$ cat config.mk
export PLATFORM = ihp-sg13g2
export DESIGN_NAME = alu_req_sequencer_flat
export DESIGN_NICKNAME = d
export VERILOG_FILES = /design/src/rtl/alu_req_sequencer_if.sv /design/src/rtl/alu_req_sequencer.sv /design/src/flat_wrapper.sv
export SDC_FILE = /design/constraint.sdc
export NUM_CORES = 1
export LEC_CHECK = 0
export ABC_AREA = 1
export BUFFER_PORTS_ARGS = -buffer_cell sg13g2_buf_2
export CORE_MARGIN = 24
export CORE_UTILIZATION = 47
export CTS_CLUSTER_SIZE = 8
export DETAILED_ROUTE_END_ITERATION = 16
export PLACE_DENSITY = 0.72
export SYNTH_ARGS = -nofsm -noshare
export SYNTH_HDL_FRONTEND = slang
export SYNTH_SLANG_ARGS = --single-unit
export TNS_END_PERCENT = 5
$ cat constraint.sdc
create_clock -name clk -period 0.9 [get_ports clk]
set_input_delay 0.09 -clock clk [delete_from_list [all_inputs] [get_ports clk]]
set_output_delay 0.09 -clock clk [all_outputs]
set_load 0.01 [all_outputs]
$ cat src/rtl/alu_req_sequencer_if.sv
// Request/ALU/response signal bundle for alu_req_sequencer.
// master = requester + ALU + response sink side, slave = the sequencer.
interface alu_req_sequencer_if #(
  parameter int PTR_W = 2
);
  logic             req_valid;
  logic             req_ready;
  logic [3:0]       req_a;
  logic [3:0]       req_b;
  logic [2:0]       req_sel;
  logic [3:0]       alu_a;
  logic [3:0]       alu_b;
  logic [2:0]       alu_sl;
  logic [7:0]       alu_out;
  logic             rsp_valid;
  logic             rsp_ready;
  logic [7:0]       rsp_data;
  logic [2:0]       rsp_sel;
  logic             rsp_err;
  logic             busy;
  logic [PTR_W:0]   fifo_count;

  modport master (
    output req_valid, req_a, req_b, req_sel, rsp_ready, alu_out,
    input  req_ready, alu_a, alu_b, alu_sl, rsp_valid, rsp_data, rsp_sel,
           rsp_err, busy, fifo_count
  );

  modport slave (
    input  req_valid, req_a, req_b, req_sel, rsp_ready, alu_out,
    output req_ready, alu_a, alu_b, alu_sl, rsp_valid, rsp_data, rsp_sel,
           rsp_err, busy, fifo_count
  );
endinterface

$ cat src/rtl/alu_req_sequencer.sv
// Issue stage for the 4-bit ALU: request FIFO, operand hold for SETTLE cycles, result capture.
// Optional macro ALU_DIVZERO_CHK_EN: div/mod by zero reports 8'hFF with rsp_err = 1.
module alu_req_sequencer #(
  parameter int PTR_W  = 2,
  parameter int SETTLE = 2
) (
  input logic                clk,
  input logic                rst,
  alu_req_sequencer_if.slave bus
);
  localparam int             DEPTH     = 1 << PTR_W;
  localparam logic [PTR_W:0] FULL_CNT  = (PTR_W+1)'(DEPTH);
  localparam logic [PTR_W:0] CNT_ONE   = (PTR_W+1)'(1);
  localparam logic [3:0]     SETTLE_LD = 4'(SETTLE);

  typedef enum logic [1:0] {S_IDLE, S_WAIT, S_HOLD} state_t;

  logic [10:0]      r_mem [DEPTH];
  logic [PTR_W-1:0] r_wr_ptr;
  logic [PTR_W-1:0] r_rd_ptr;
  logic [PTR_W:0]   r_count;
  state_t           r_state;
  state_t           w_state_next;
  logic [3:0]       r_settle;
  logic [3:0]       r_alu_a;
  logic [3:0]       r_alu_b;
  logic [2:0]       r_alu_sl;
  logic             r_rsp_valid;
  logic [7:0]       r_rsp_data;
  logic [2:0]       r_rsp_sel;
  logic             r_rsp_err;

  logic             w_full;
  logic             w_empty;
  logic             w_req_ready;
  logic             w_push;
  logic             w_pop;
  logic             w_capture;
  logic             w_release;
  logic [10:0]      w_head;
  logic [7:0]       w_cap_data;
  logic             w_cap_err;

  assign w_full      = (r_count == FULL_CNT);
  assign w_empty     = (r_count == '0);
  assign w_req_ready = !w_full && !rst;
  assign w_push      = bus.req_valid && w_req_ready;
  assign w_head      = r_mem[r_rd_ptr];

`ifdef ALU_DIVZERO_CHK_EN
  logic w_divz;
  assign w_divz     = (r_alu_sl == 3'd3) && (r_alu_b == 4'd0);
  assign w_cap_data = w_divz ? 8'hFF : bus.alu_out;
  assign w_cap_err  = w_divz;
`else
  assign w_cap_data = bus.alu_out;
  assign w_cap_err  = 1'b0;
`endif

  // FIFO storage has no reset; resetting the pointers discards its contents
  always_ff @(posedge clk) begin
    if (w_push) begin
      r_mem[r_wr_ptr] <= {bus.req_a, bus.req_b, bus.req_sel};
    end
  end

  always_ff @(posedge clk) begin
    if (rst) begin
      r_wr_ptr <= '0;
      r_rd_ptr <= '0;
      r_count  <= '0;
    end else begin
      if (w_push) r_wr_ptr <= r_wr_ptr + 1'b1;
      if (w_pop)  r_rd_ptr <= r_rd_ptr + 1'b1;
      case ({w_push, w_pop})
        2'b10:   r_count <= r_count + CNT_ONE;
        2'b01:   r_count <= r_count - CNT_ONE;
        default: r_count <= r_count;
      endcase
    end
  end

  always_ff @(posedge clk) begin
    if (rst) begin
      r_state <= S_IDLE;
    end else begin
      r_state <= w_state_next;
    end
  end

  always_comb begin
    w_state_next = r_state;
    w_pop        = 1'b0;
    w_capture    = 1'b0;
    w_release    = 1'b0;
    case (r_state)
      S_IDLE: begin
        if (!w_empty) begin
          w_pop        = 1'b1;
          w_state_next = S_WAIT;
        end
      end
      S_WAIT: begin
        if (r_settle == 4'd1) begin
          w_capture    = 1'b1;
          w_state_next = S_HOLD;
        end
      end
      S_HOLD: begin
        // Releasing the response and issuing the next op share one edge
        if (bus.rsp_ready) begin
          w_release = 1'b1;
          if (!w_empty) begin
            w_pop        = 1'b1;
            w_state_next = S_WAIT;
          end else begin
            w_state_next = S_IDLE;
          end
        end
      end
      default: w_state_next = S_IDLE;
    endcase
  end

  always_ff @(posedge clk) begin
    if (rst) begin
      r_settle <= '0;
      r_alu_a  <= '0;
      r_alu_b  <= '0;
      r_alu_sl <= '0;
    end else if (w_pop) begin
      r_settle <= SETTLE_LD;
      r_alu_a  <= w_head[10:7];
      r_alu_b  <= w_head[6:3];
      r_alu_sl <= w_head[2:0];
    end else if (r_state == S_WAIT) begin
      r_settle <= r_settle - 4'd1;
    end
  end

  always_ff @(posedge clk) begin
    if (rst) begin
      r_rsp_valid <= 1'b0;
      r_rsp_data  <= '0;
      r_rsp_sel   <= '0;
      r_rsp_err   <= 1'b0;
    end else if (w_capture) begin
      r_rsp_valid <= 1'b1;
      r_rsp_data  <= w_cap_data;
      r_rsp_sel   <= r_alu_sl;
      r_rsp_err   <= w_cap_err;
    end else if (w_release) begin
      r_rsp_valid <= 1'b0;
    end
  end

  assign bus.req_ready  = w_req_ready;
  assign bus.alu_a      = r_alu_a;
  assign bus.alu_b      = r_alu_b;
  assign bus.alu_sl     = r_alu_sl;
  assign bus.rsp_valid  = r_rsp_valid;
  assign bus.rsp_data   = r_rsp_data;
  assign bus.rsp_sel    = r_rsp_sel;
  assign bus.rsp_err    = r_rsp_err;
  assign bus.busy       = (r_state != S_IDLE) || !w_empty;
  assign bus.fifo_count = r_count;
endmodule
$ cat src/flat_wrapper.sv
// flat-port wrapper written by rule: the top's interface ports become plain ports
module alu_req_sequencer_flat 
#(
  parameter int PTR_W  = 2,
  parameter int SETTLE = 2
)
  (clk, rst, bus_req_valid, bus_req_a, bus_req_b, bus_req_sel, bus_rsp_ready, bus_alu_out, bus_req_ready, bus_alu_a, bus_alu_b, bus_alu_sl, bus_rsp_valid, bus_rsp_data, bus_rsp_sel, bus_rsp_err, bus_busy, bus_fifo_count);
  alu_req_sequencer_if #(.PTR_W(PTR_W)) bus_i ();
  input logic clk;
  input logic rst;
  input wire logic [$bits(bus_i.req_valid)-1:0] bus_req_valid;
  input wire logic [$bits(bus_i.req_a)-1:0] bus_req_a;
  input wire logic [$bits(bus_i.req_b)-1:0] bus_req_b;
  input wire logic [$bits(bus_i.req_sel)-1:0] bus_req_sel;
  input wire logic [$bits(bus_i.rsp_ready)-1:0] bus_rsp_ready;
  input wire logic [$bits(bus_i.alu_out)-1:0] bus_alu_out;
  output wire logic [$bits(bus_i.req_ready)-1:0] bus_req_ready;
  output wire logic [$bits(bus_i.alu_a)-1:0] bus_alu_a;
  output wire logic [$bits(bus_i.alu_b)-1:0] bus_alu_b;
  output wire logic [$bits(bus_i.alu_sl)-1:0] bus_alu_sl;
  output wire logic [$bits(bus_i.rsp_valid)-1:0] bus_rsp_valid;
  output wire logic [$bits(bus_i.rsp_data)-1:0] bus_rsp_data;
  output wire logic [$bits(bus_i.rsp_sel)-1:0] bus_rsp_sel;
  output wire logic [$bits(bus_i.rsp_err)-1:0] bus_rsp_err;
  output wire logic [$bits(bus_i.busy)-1:0] bus_busy;
  output wire logic [$bits(bus_i.fifo_count)-1:0] bus_fifo_count;
  assign bus_i.req_valid = bus_req_valid;
  assign bus_i.req_a = bus_req_a;
  assign bus_i.req_b = bus_req_b;
  assign bus_i.req_sel = bus_req_sel;
  assign bus_i.rsp_ready = bus_rsp_ready;
  assign bus_i.alu_out = bus_alu_out;
  assign bus_req_ready = bus_i.req_ready;
  assign bus_alu_a = bus_i.alu_a;
  assign bus_alu_b = bus_i.alu_b;
  assign bus_alu_sl = bus_i.alu_sl;
  assign bus_rsp_valid = bus_i.rsp_valid;
  assign bus_rsp_data = bus_i.rsp_data;
  assign bus_rsp_sel = bus_i.rsp_sel;
  assign bus_rsp_err = bus_i.rsp_err;
  assign bus_busy = bus_i.busy;
  assign bus_fifo_count = bus_i.fifo_count;
  alu_req_sequencer #(.PTR_W(PTR_W), .SETTLE(SETTLE)) u_core (.clk(clk), .rst(rst), .bus(bus_i));
endmodule
$ cat ihp-sg13g2_excerpts/config.mk
# From ihp-sg13g2/config.mk (excerpt)
# The design's config.mk overrides what is set with ?=.
export DONT_USE_CELLS += \
sg13g2_lgcp_1 \
sg13g2_sighold \
sg13g2_slgcp_1 \
sg13g2_dfrbp_2
export MIN_ROUTING_LAYER    ?= Metal2
export MAX_ROUTING_LAYER    ?= Metal5
$ cat ihp-sg13g2_excerpts/tech.lef
# From ihp-sg13g2/lef/sg13g2_tech.lef (excerpt)
LAYER Metal2
  TYPE ROUTING ;
  DIRECTION VERTICAL ;
  PITCH 0.48 ;
  WIDTH 0.20 ;
END Metal2
LAYER Metal3
  TYPE ROUTING ;
  DIRECTION HORIZONTAL ;
  PITCH 0.42 ;
  WIDTH 0.20 ;
END Metal3
LAYER Metal4
  TYPE ROUTING ;
  DIRECTION VERTICAL ;
  PITCH 0.48 ;
  WIDTH 0.20 ;
END Metal4
LAYER Metal5
  TYPE ROUTING ;
  DIRECTION HORIZONTAL ;
  PITCH 0.42 ;
  WIDTH 0.20 ;
END Metal5
# From ihp-sg13g2/lef/sg13g2_stdcell.lef (excerpt)
SITE CoreSite
  CLASS CORE ;
  SIZE 0.48 BY 3.78 ;
END CoreSite
$ cat ihp-sg13g2_excerpts/setRC.tcl
# From ihp-sg13g2/setRC.tcl (excerpt)
# kohm/um and pF/um, for estimates until the routed wires are extracted.
set_layer_rc -layer Metal2 -resistance 2.53519E-03 -capacitance 1.69121E-04
set_layer_rc -layer Metal3 -resistance 1.54329E-03 -capacitance 1.82832E-04
set_layer_rc -layer Metal4 -resistance 6.31424E-04 -capacitance 1.66454E-04
set_layer_rc -layer Metal5 -resistance 6.84051E-04 -capacitance 8.57431E-05
set_wire_rc -signal -resistance 2.07259E-03 -capacitance 1.73072E-04
set_wire_rc -clock -resistance 2.48603E-03 -capacitance 1.44812E-04
$ cat ihp-sg13g2_excerpts/cells.lib
/* Excerpt of the cell library that the flow read, with its values unchanged. Cells: for some kinds
   of gate, the type with the most instances after synthesis of the first run. Some cells of the
   worst setup path after layout of the first run are included. Delay tables are given for some arcs
   of that path, cut to the rows and columns near its slews and loads. Further tables are examples,
   with their first few index points only. Everything else is left out. */
/* ihp-sg13g2/lib/sg13g2_stdcell_typ_1p20V_25C.lib */
library (sg13g2_stdcell_typ_1p20V_25C) {
  delay_model : table_lookup;
  capacitive_load_unit (1,pf);
  leakage_power_unit : "1pW";
  time_unit : "1ns";
  voltage_unit : "1V";
  nom_temperature : 25;
  nom_voltage : 1.2;
  operating_conditions (sg13g2_stdcell_typ_1p20V_25C) {
    process : 1;
    temperature : 25;
    voltage : 1.2;
  }
  lu_table_template (TIMING_DELAY_7x7ds1) {
    variable_1 : input_net_transition;
    variable_2 : total_output_net_capacitance;
  }
  power_lut_template (passive_POWER_7x1ds1) {
    variable_1 : input_transition_time;
  }
  cell (sg13g2_a21oi_1) {
    area : 9.072;
    pin (Y) {
      direction : "output";
      function : "!((A1*A2)+B1)";
      timing () {
        related_pin : "A2";
        timing_sense : negative_unate;
        timing_type : combinational;
        cell_rise (TIMING_DELAY_7x7ds1) {
          index_1 ("0.0186, 0.0966");
          index_2 ("0.001, 0.0234");
          values ( \
            "0.0549455, 0.186451", \
            "0.0831245, 0.219637" \
          );
        }
      }
    }
    pin (A1) {
      direction : "input";
      capacitance : 0.00301392;
      rise_capacitance : 0.00298592;
      fall_capacitance : 0.00304192;
    }
    pin (A2) {
      direction : "input";
      capacitance : 0.00304949;
      rise_capacitance : 0.00309582;
      fall_capacitance : 0.00300316;
    }
    pin (B1) {
      direction : "input";
      capacitance : 0.00287829;
      rise_capacitance : 0.0029488;
      fall_capacitance : 0.00280779;
    }
  }
  cell (sg13g2_buf_4) {
    area : 14.5152;
    pin (X) {
      direction : "output";
      function : "A";
      timing () {
        related_pin : "A";
        timing_sense : positive_unate;
        timing_type : combinational;
        cell_fall (TIMING_DELAY_7x7ds1) {
          index_1 ("0.0186, 0.0966, 0.174");
          index_2 ("0.001, 0.0936");
          values ( \
            "0.0624446, 0.126646", \
            "0.0998451, 0.165055", \
            "0.124525, 0.191821" \
          );
        }
      }
    }
    pin (A) {
      direction : "input";
      capacitance : 0.00370215;
      rise_capacitance : 0.0038592;
      fall_capacitance : 0.00354511;
    }
  }
  cell (sg13g2_dfrbpq_1) {
    area : 48.9888;
    cell_leakage_power : 510.516;
    pin (Q) {
      direction : "output";
      function : "IQ";
    }
    pin (CLK) {
      direction : "input";
      capacitance : 0.00276968;
      rise_capacitance : 0.00296935;
      fall_capacitance : 0.00253673;
      internal_power () {
        rise_power (passive_POWER_7x1ds1) {
          index_1 ("0.0186, 0.0966");
          values ( \
            "0.0110468, 0.0106605" \
          );
        }
      }
    }
    pin (D) {
      direction : "input";
      capacitance : 0.00141962;
      rise_capacitance : 0.00140953;
      fall_capacitance : 0.00142972;
    }
    pin (RESET_B) {
      direction : "input";
      capacitance : 0.00508666;
      rise_capacitance : 0.00509659;
      fall_capacitance : 0.00507838;
    }
    ff (IQ,IQN) {
      clear : "RESET_B'";
      clocked_on : "CLK";
      next_state : "D";
    }
  }
  cell (sg13g2_dfrbpq_2) {
    area : 50.8032;
    pin (Q) {
      direction : "output";
      function : "IQ";
      timing () {
        related_pin : "CLK";
        timing_sense : non_unate;
        timing_type : rising_edge;
        cell_rise (TIMING_DELAY_7x7ds1) {
          index_1 ("0.0186, 0.0966");
          index_2 ("0.001, 0.0468");
          values ( \
            "0.167479, 0.239245", \
            "0.205028, 0.276785" \
          );
        }
      }
    }
    pin (CLK) {
      direction : "input";
      capacitance : 0.00277906;
      rise_capacitance : 0.00297907;
      fall_capacitance : 0.00254571;
    }
    pin (D) {
      direction : "input";
      capacitance : 0.00142328;
      rise_capacitance : 0.00141333;
      fall_capacitance : 0.00143324;
    }
    pin (RESET_B) {
      direction : "input";
      capacitance : 0.00513072;
      rise_capacitance : 0.00514108;
      fall_capacitance : 0.00512209;
    }
    ff (IQ,IQN) {
      clear : "RESET_B'";
      clocked_on : "CLK";
      next_state : "D";
    }
  }
  cell (sg13g2_inv_1) {
    area : 5.4432;
    cell_leakage_power : 63.0032;
    pin (Y) {
      direction : "output";
      function : "!(A)";
    }
    pin (A) {
      direction : "input";
      capacitance : 0.00286745;
      rise_capacitance : 0.0029192;
      fall_capacitance : 0.00281571;
    }
  }
  cell (sg13g2_nand2_1) {
    area : 7.2576;
    cell_leakage_power : 81.2456;
    pin (Y) {
      direction : "output";
      function : "!(A*B)";
    }
    pin (A) {
      direction : "input";
      capacitance : 0.00288593;
      rise_capacitance : 0.00292764;
      fall_capacitance : 0.00284422;
    }
    pin (B) {
      direction : "input";
      capacitance : 0.00297812;
      rise_capacitance : 0.00309603;
      fall_capacitance : 0.0028602;
    }
  }
  cell (sg13g2_nand3_1) {
    area : 9.072;
    pin (Y) {
      direction : "output";
      function : "!(A*B*C)";
      timing () {
        related_pin : "A";
        timing_sense : negative_unate;
        timing_type : combinational;
        cell_fall (TIMING_DELAY_7x7ds1) {
          index_1 ("0.0186, 0.0966");
          index_2 ("0.001, 0.0234");
          values ( \
            "0.0439296, 0.180243", \
            "0.0694206, 0.217081" \
          );
        }
      }
    }
    pin (A) {
      direction : "input";
      capacitance : 0.00287977;
      rise_capacitance : 0.00291574;
      fall_capacitance : 0.0028438;
    }
    pin (B) {
      direction : "input";
      capacitance : 0.00300949;
      rise_capacitance : 0.00311491;
      fall_capacitance : 0.00290407;
    }
    pin (C) {
      direction : "input";
      capacitance : 0.00297917;
      rise_capacitance : 0.00310025;
      fall_capacitance : 0.00285809;
    }
  }
  cell (sg13g2_o21ai_1) {
    area : 9.072;
    cell_leakage_power : 126.64;
    pin (Y) {
      direction : "output";
      function : "!((A1+A2)*B1)";
    }
    pin (A1) {
      direction : "input";
      capacitance : 0.00337155;
      rise_capacitance : 0.00346418;
      fall_capacitance : 0.00327892;
    }
    pin (A2) {
      direction : "input";
      capacitance : 0.0033406;
      rise_capacitance : 0.00352754;
      fall_capacitance : 0.00315366;
    }
    pin (B1) {
      direction : "input";
      capacitance : 0.00320963;
      rise_capacitance : 0.00329962;
      fall_capacitance : 0.00311964;
    }
  }
}
* Cells and area after synthesis of the first run, for the excerpt's cell types *
instances and area
  library cell      count  area of all instances (um^2)
  o21ai_1           100    907.2
  dfrbpq_1          80     3919.1
  nand2_1           59     428.2
  inv_1             55     299.4
  a21oi_1           40     362.9
  nand3_1           8      72.6
  buf_4             5      72.6
  other types (16)  68     584.2
  all cells         415    6646.1

* Slew, load and delay along the final worst setup path of the first run *
Loads are pin plus wire capacitance. Wire resistance can move a delay away from a plain table lookup.

launch
  kind = register to register
  launch clock arrival = 0.3335 ns

arcs
  library cell  timing arc  transitions  input wire delay (ns)  slew at the input (ns)  fanout  load capacitance (pF)  arc delay (ns)  arrival at the output (ns)
  dfrbpq_2      CLK->Q      rise->rise   0.0000                 0.0346                  2       0.0105                 0.1900          0.5234
  nor2_2        A->Y        rise->fall   0.0001                 0.0355                  3       0.0136                 0.0463          0.5698
  buf_2         A->X        fall->fall   0.0001                 0.0337                  2       0.0067                 0.0758          0.6457
  nand2_1       A->Y        fall->rise   0.0000                 0.0240                  1       0.0041                 0.0332          0.6789
  nand3_1       A->Y        rise->fall   0.0000                 0.0330                  4       0.0187                 0.1577          0.8367
  buf_2         A->X        fall->fall   0.0003                 0.1729                  5       0.0287                 0.1597          0.9967
  buf_4         A->X        fall->fall   0.0004                 0.0593                  8       0.0342                 0.1050          1.1021
  buf_4         A->X        fall->fall   0.0004                 0.0404                  3       0.0120                 0.0805          1.1830
  a21oi_1       A2->Y       fall->rise   0.0001                 0.0246                  1       0.0037                 0.0729          1.2560

end of the path
  data arrival time = 1.2560 ns
  required time = 1.1076 ns
  path slack = -0.1483 ns

==> impl_metrics.yaml, run 1 <==
timing:
  layout_setup_ws_ps: -148
  drv_fanout: 1
  hold_viol: 0
  fin_crit_ps: 1050
  clock_skew_ps: 3.84
  tns_ps: -5340
  slew_headroom_pct: 92.3
  rsz0062_at_grt: "true"
  setup_viol: 75
  fin_crit_sh_pct: 116
  worstMarginPinSlew_ps: 192
  fmax_mhz: 954
  finalMaxSlewViolations: 0
yosys:
  yosysSeqAreaShare_pct: 59.0
  synth_ff_type: "dfrbpq_1"
  synth_commonest_cells: "o21ai_1, dfrbpq_1, nand2_1"
  synth_compound_area_share_pct: 19.1
  synthMuxAreaShare_pct: 0
  yosys.area_share.simple_pct: 13.2
  synthXorXnorAreaFrac_pct: 0.655
  yosys.cell_types.count: 23
  netlist_instances: 415
  synth_area_leaders: "dfrbpq_1, o21ai_1, nand2_1"
  yosysMostFrequentCell: "o21ai_1"
  yosysWarningCount: 1
  synth_seq_cells: 80
  synth_area_mm2: 0.00665
  synth_area_per_cell_um2: 16.0
  synth_comb_area_leader: "compound AO/OA/AOI/OAI gates"
  synth.top_cell.area_share_pct: 59.0
  yosys.area.top_type: "dfrbpq_1"
grt:
  grt_pass1_wl_um: 21000
  antenna_found_initial: 0
  gr-total-overflow: 0
  grt_pass1_vias: 3388
  grt_usage_pct: 6.58
  grt_max_degree: 17
status:
  failed_checks: "fanout limit, setup timing"
  status: "finished, violations left"
route:
  wl_metal3_um: 5770
  wire_per_inst_um: 20.2
  num_vias: 3267
  drt_iter0_drc: 223
  ant_nets: 0
  wl_metal2_um: 6940
  drtPass1Iterations: 4
  dr.max_layer_used: "Metal4"
  drt_wl_total_um: 13100
  viasPerCell: 5.03
  route.metal4.wl_um: 421
  drc_errors: 0
critical_path:
  start_kind: "register"
  required_ps: 1110
  slowest_delay_ps: 190
  cp_max_fo: 8
  critical-path-top-delay-family: "buffers and inverters"
  path_cells: "nor2_2 -> buf_2 -> nand2_1 -> nand3_1 -> buf_2 -> buf_4 -> buf_4 -> a21oi_1"
  cp-end-kind: "register"
  slowest_stage: "dfrbpq_2"
  critPathKind: "reg -> reg"
  arrival_ps: 1260
  critPathBufInv: 4
min_path:
  min_path_type: "in -> reg"
placed_design:
  place_ws_ps: -161
  post-dp-hpwl_um: 9710
  place.gp.congestion: 0.540
  port_buffers: 50
  postPlaceCellArea_mm2: 0.00816
floorplanning:
  die_width_um: 167
  floorplan.die_area_mm2: 0.0279
  start_util_pct: 49.4
  die_h_um: 167
  rows: 30
  ioPinCount: 52
  core-area_mm2: 0.0134
  nWellTaps: 0
final_layout:
  fillers: 652
  fin_area_mm2: 0.00906
  drive_above_1_share_pct: 18.3
  antenna_cells: 0
  multiInputGateArea_mm2: 0.00222
  fin_nets: 659
  fin_util_pct: 67.4
  seqCellArea_mm2: 0.00392
  syn_to_final_growth_pct: 36.3
cts:
  clock-sinks: 80
  cts_tree: "built"
  cts_made_buffers: 17
  root_buffer: "buf_4"
  h-tree-depth: 4
  clk_latency_ps: 340
  cts_buffer_depth: 2
  clk_pin_slew_ps: 30
pwr:
  cellLeakagePower_nw: 334
  ir_drop_mv: 22.9
  power.density_mw_per_mm2: 1340
flow_run:
  drv_cap: 0
## final timing paths
check                                                      startpoint                                  to  slack (ps)  cells after the start
worst max-delay path            u_core.bus.fifo_count[0]$_SDFFE_PP0P_    u_core.bus.alu_a[1]$_SDFFE_PP0P_        -150                      8
worst min register to register     u_core.bus.rsp_sel[0]$_SDFFE_PP0P_  u_core.bus.rsp_sel[0]$_SDFFE_PP0P_         290                      2
worst max register to register  u_core.bus.fifo_count[0]$_SDFFE_PP0P_    u_core.bus.alu_a[1]$_SDFFE_PP0P_        -150                      8
worst min-delay path                                   bus_req_sel[2]        u_core.r_mem[1][2]$_DFFE_PP_          20                      3
## registers in the layout, summed over array words and instances (netlist names)
register               cells
u_core.r_wr_ptr            2
u_core.bus.alu_b           4
u_core.bus.alu_a           4
u_core.bus.rsp_sel         3
u_core.r_rd_ptr            2
u_core.bus.rsp_data        8
u_core.r_state             2
u_core.bus.alu_sl          3
u_core.r_mem              44
u_core.r_settle            4
u_core.bus.rsp_valid       1
u_core.bus.fifo_count      3
## logic make-up after synthesis
kind of cell	Yosys count
AND/OR/NAND/NOR	111
buffers and inverters	79
flip-flops	80
XOR/XNOR	3
AO/OA/AOI/OAI	140
other	2
## final cells by class
| cell class | count | area share, % |
|---|---|---|
| flip-flops and latches | 80 | 43.3 |
| tie cells | 81 | 6.49 |
| inverters | 56 | 3.41 |
| repair buffers | 146 | 16.8 |
| clock buffers | 32 | 5.53 |
| multi-input cells | 254 | 24.5 |
## per-layer routing
| metal | up-vias | track usage, % |
|---|---|---|
| Metal3 | 70 | 10.3 |
| Metal5 | - | 0 |
| Metal4 | 0 | 0.286 |
| Metal1 | 1791 | - |
| Metal2 | 1406 | 16.4 |
## cell usage in the layout (no fill, tap or decap)
master,count
a21oi_1,40
buf_1,60
buf_2,66
buf_4,13
buf_8,22
dfrbpq_1,78
dfrbpq_2,2
dlygate4sd3_1,17
inv_1,54
inv_2,2
nand2_1,56
nand2_2,8
nand2b_1,3
nand3_1,8
nor2_1,21
nor2_2,4
nor2b_1,2
nor2b_2,1
nor3_1,6
nor4_2,1
o21ai_1,100
or2_1,1
tiehi,80
tielo,1
xnor2_1,2
xor2_1,1
## power breakdown
group	internal, W	switching [W]
registers	0.00621	0.000363
logic	0.00139	0.00170
clock network	0.00153	0.000979
total	0.00912	0.00304
## worst reg2reg max path: stages (launching register included)
cell and delay, ps:
dfrbpq_2 190, nor2_2 50, buf_2 80, nand2_1 30, nand3_1 160, buf_2 160, buf_4 110, buf_4 80
a21oi_1 70
## metrics by stage
| stage | cells | power (W) | hold WS, ps |
|---|---|---|---|
| 6_report | 649 | 0.0122 | 19.1 |
| 5_1_grt | 649 | 0.0128 | 7.95 |
| 4_1_cts | 647 | 0.0121 | 2.03 |
| 3_5_place_dp | 596 | 0.00950 | 278 |
| 3_3_place_gp | 596 | 0.00938 | 273 |
| 2_1_floorplan | 494 | 0.00823 | 227 |
## what timing repair did
item / CTS / global route
hold buffers: 16 / 1
cloned: 0 / 0
setup buffers: 3 / 1
endpoints found under the hold margin: 26 / 2
pin swaps: 6 / 7
endpoints found under the setup margin: 77 / 79
resized for setup: 13 / 6
(Power assumes the default switching activity.)
==> run 2: changes to the inputs <==
Settings changed: CORE_MARGIN 24 to 20.
==> run 2 against run 1 <==
Compared with the run above:
- critical path depth is the same
- power is 1.5% higher
- count of clock-buffer cells in the layout is the same
- highest routed layer unchanged
- critical endpoint is now u_core.r_mem[3][3]$_DFFE_PP_
- largest cell class unchanged
- the flow still finishes with violations (fanout limit, setup timing)
- non-clock buffer count grew 3
- sequential share of layout area shrank 0.74 points
- fmax fell by 2.5%
- sequential power about the same
==> impl_metrics.yaml, run 2 (synthesis results as in run 1) <==
final_layout:
  antenna_cells: 0
  fin_area_mm2: 0.00922
  syn_to_final_growth_pct: 38.7
  fin_nets: 662
  drive_above_1_share_pct: 19.2
  final_common_cell: "o21ai_1"
  fin_util_pct: 68.5
  largest_reg_flops: 44
  layout_common_cells: "o21ai_1, tiehi, dfrbpq_1"
  largest-register: "u_core.r_mem"
  fillers: 654
  fin_cells: 652
critical_path:
  required_ps: 1100
  cp_max_fo: 5
  cp-end-kind: "register"
  rr_startpoint: "u_core.bus.fifo_count[0]$_SDFFE_PP0P_"
  arrival_ps: 1270
  cp-startpoint: "u_core.bus.fifo_count[0]$_SDFFE_PP0P_"
  start_kind: "register"
  critPathKind: "reg -> reg"
floorplanning:
  rows: 30
  die_width_um: 159
  floorplan.die_area_mm2: 0.0253
  nWellTaps: 0
  ioPinCount: 52
  start_util_pct: 49.4
  core-area_mm2: 0.0134
  die_h_um: 159
route:
  drtPass1Iterations: 4
  drt_wl_total_um: 12600
  drc_errors: 0
  wl_metal3_um: 5490
  num_vias: 3224
  drt_iter0_drc: 152
  viasPerCell: 4.94
  route.metal4.wl_um: 205
  wire_per_inst_um: 19.3
  wl_metal2_um: 6910
  ant_nets: 0
status:
  status: "finished, violations left"
  failed_checks: "fanout limit, setup timing"
pwr:
  p_int_w: 0.00931
  ir_drop_mv: 25.1
  power.density_mw_per_mm2: 1340
  switching_share_pct: 24.6
  power_w: 0.0123
  p_clk_share_pct: 20.0
  cellLeakagePower_nw: 326
  seqPwrFrac_pct: 53.2
  p_switching_w: 0.00304
  combPwrFrac_pct: 26.8
grt:
  antenna_found_initial: 0
  grt_pass1_vias: 3311
  grt_max_degree: 17
  grt_usage_pct: 7.05
  grt_pass1_wl_um: 20400
  gr-total-overflow: 0
timing:
  layout_setup_ws_ps: -176
  hold_viol: 0
  rsz0062_at_grt: "true"
  setup_viol: 77
  worstMarginPinSlew_ps: 193
  finalMaxSlewViolations: 0
  slew_headroom_pct: 92.3
  clock_skew_ps: 5.16
  drv_fanout: 1
  fin_crit_sh_pct: 120
  fin_crit_ps: 1080
  fmax_mhz: 930
min_path:
  hold_start: "bus_req_a[2]"
  min_path_type: "in -> reg"
cts:
  h-tree-depth: 4
  root_buffer: "buf_4"
  clk_pin_slew_ps: 30
  cts_made_buffers: 17
  clock-sinks: 80
  cts_tree: "built"
  clk_latency_ps: 340
  cts_buffer_depth: 2
placed_design:
  postPlaceCellArea_mm2: 0.00819
  post-dp-hpwl_um: 9730
  place.gp.congestion: 0.554
  port_buffers: 50
  dp.cells: 596
flow_run:
  drv_cap: 0
==> run 2: cell count changes in the layout (fill, tap and decap cells not counted), moves of 2 or more <==
cell	before	now
buf_2	66	61
nand2_2	8	10
nor3_2	0	2
dlygate4sd3_1	17	19
buf_8	22	28
nor3_1	6	4
nand2_1	56	54
==> run 2: metal layers <==
layer / vias up / part of all wire, % / GRT usage [%]
Metal1: 1805 / - / -
Metal3: 38 / 44 / 11.3
Metal5: - / 0 / 0
Metal2: 1381 / 55 / 17.7
Metal4: 0 / 1.6 / 0
==> run 2: area by class of cell <==
type | count | area, um^2 | share of cell area (%)
inverter | 56 | 308 | 3.35
clock buffer | 32 | 501 | 5.43
tie | 81 | 588 | 6.38
sequential | 80 | 3920 | 42.6
timing repair buffer | 149 | 1650 | 18.0
multi-input combinational | 254 | 2240 | 24.3
==> run 2: timing repair <==
item	CTS	global route
hold endpoints to repair	33	3
hold buffers	17	2
gates resized for setup	17	13
pin swaps	7	6
setup buffers	3	3
setup endpoints to repair	78	81
==> run 2: power groups by stage <==
stage | registers [W] | clock network, W | logic, W
finish | 0.00656 | 0.00247 | 0.00331
global route | 0.00664 | 0.00269 | 0.00370
CTS | 0.00657 | 0.00253 | 0.00318
detailed placement | 0.00662 | 0 | 0.00295
global placement | 0.00658 | 0 | 0.00286
floorplan | 0.00659 | 0 | 0.00164
==> run 2: critical path: stages (launching register included) <==
cell and delay, ps:
dfrbpq_2 190, nor2_2 40, nand2_2 30, nand3_1 110, buf_1 100, nor2b_2 80
nand2_2 150, buf_8 120, o21ai_1 100
==> run 2: final timing paths <==
check                                                        end  slack (ps)  cells past startpoint
worst max-delay path                u_core.r_mem[3][3]$_DFFE_PP_        -180                      8
worst min register to register  u_core.bus.alu_b[3]$_SDFFE_PP0P_         290                      2
worst max register to register      u_core.r_mem[3][3]$_DFFE_PP_        -180                      8
worst min-delay path                u_core.r_mem[1][9]$_DFFE_PP_          20                      3
==> run 2: per-stage QoR <==
stage	setup TNS (ps)	hold WS, ps	setup slack (ps)
6_report	-6960	20.3	-176
5_1_grt	-13470	7.41	-256
4_1_cts	-6520	1.66	-151
3_5_place_dp	-6340	277	-155
3_3_place_gp	-4880	275	-115
2_1_floorplan	-2840	227	-74.4
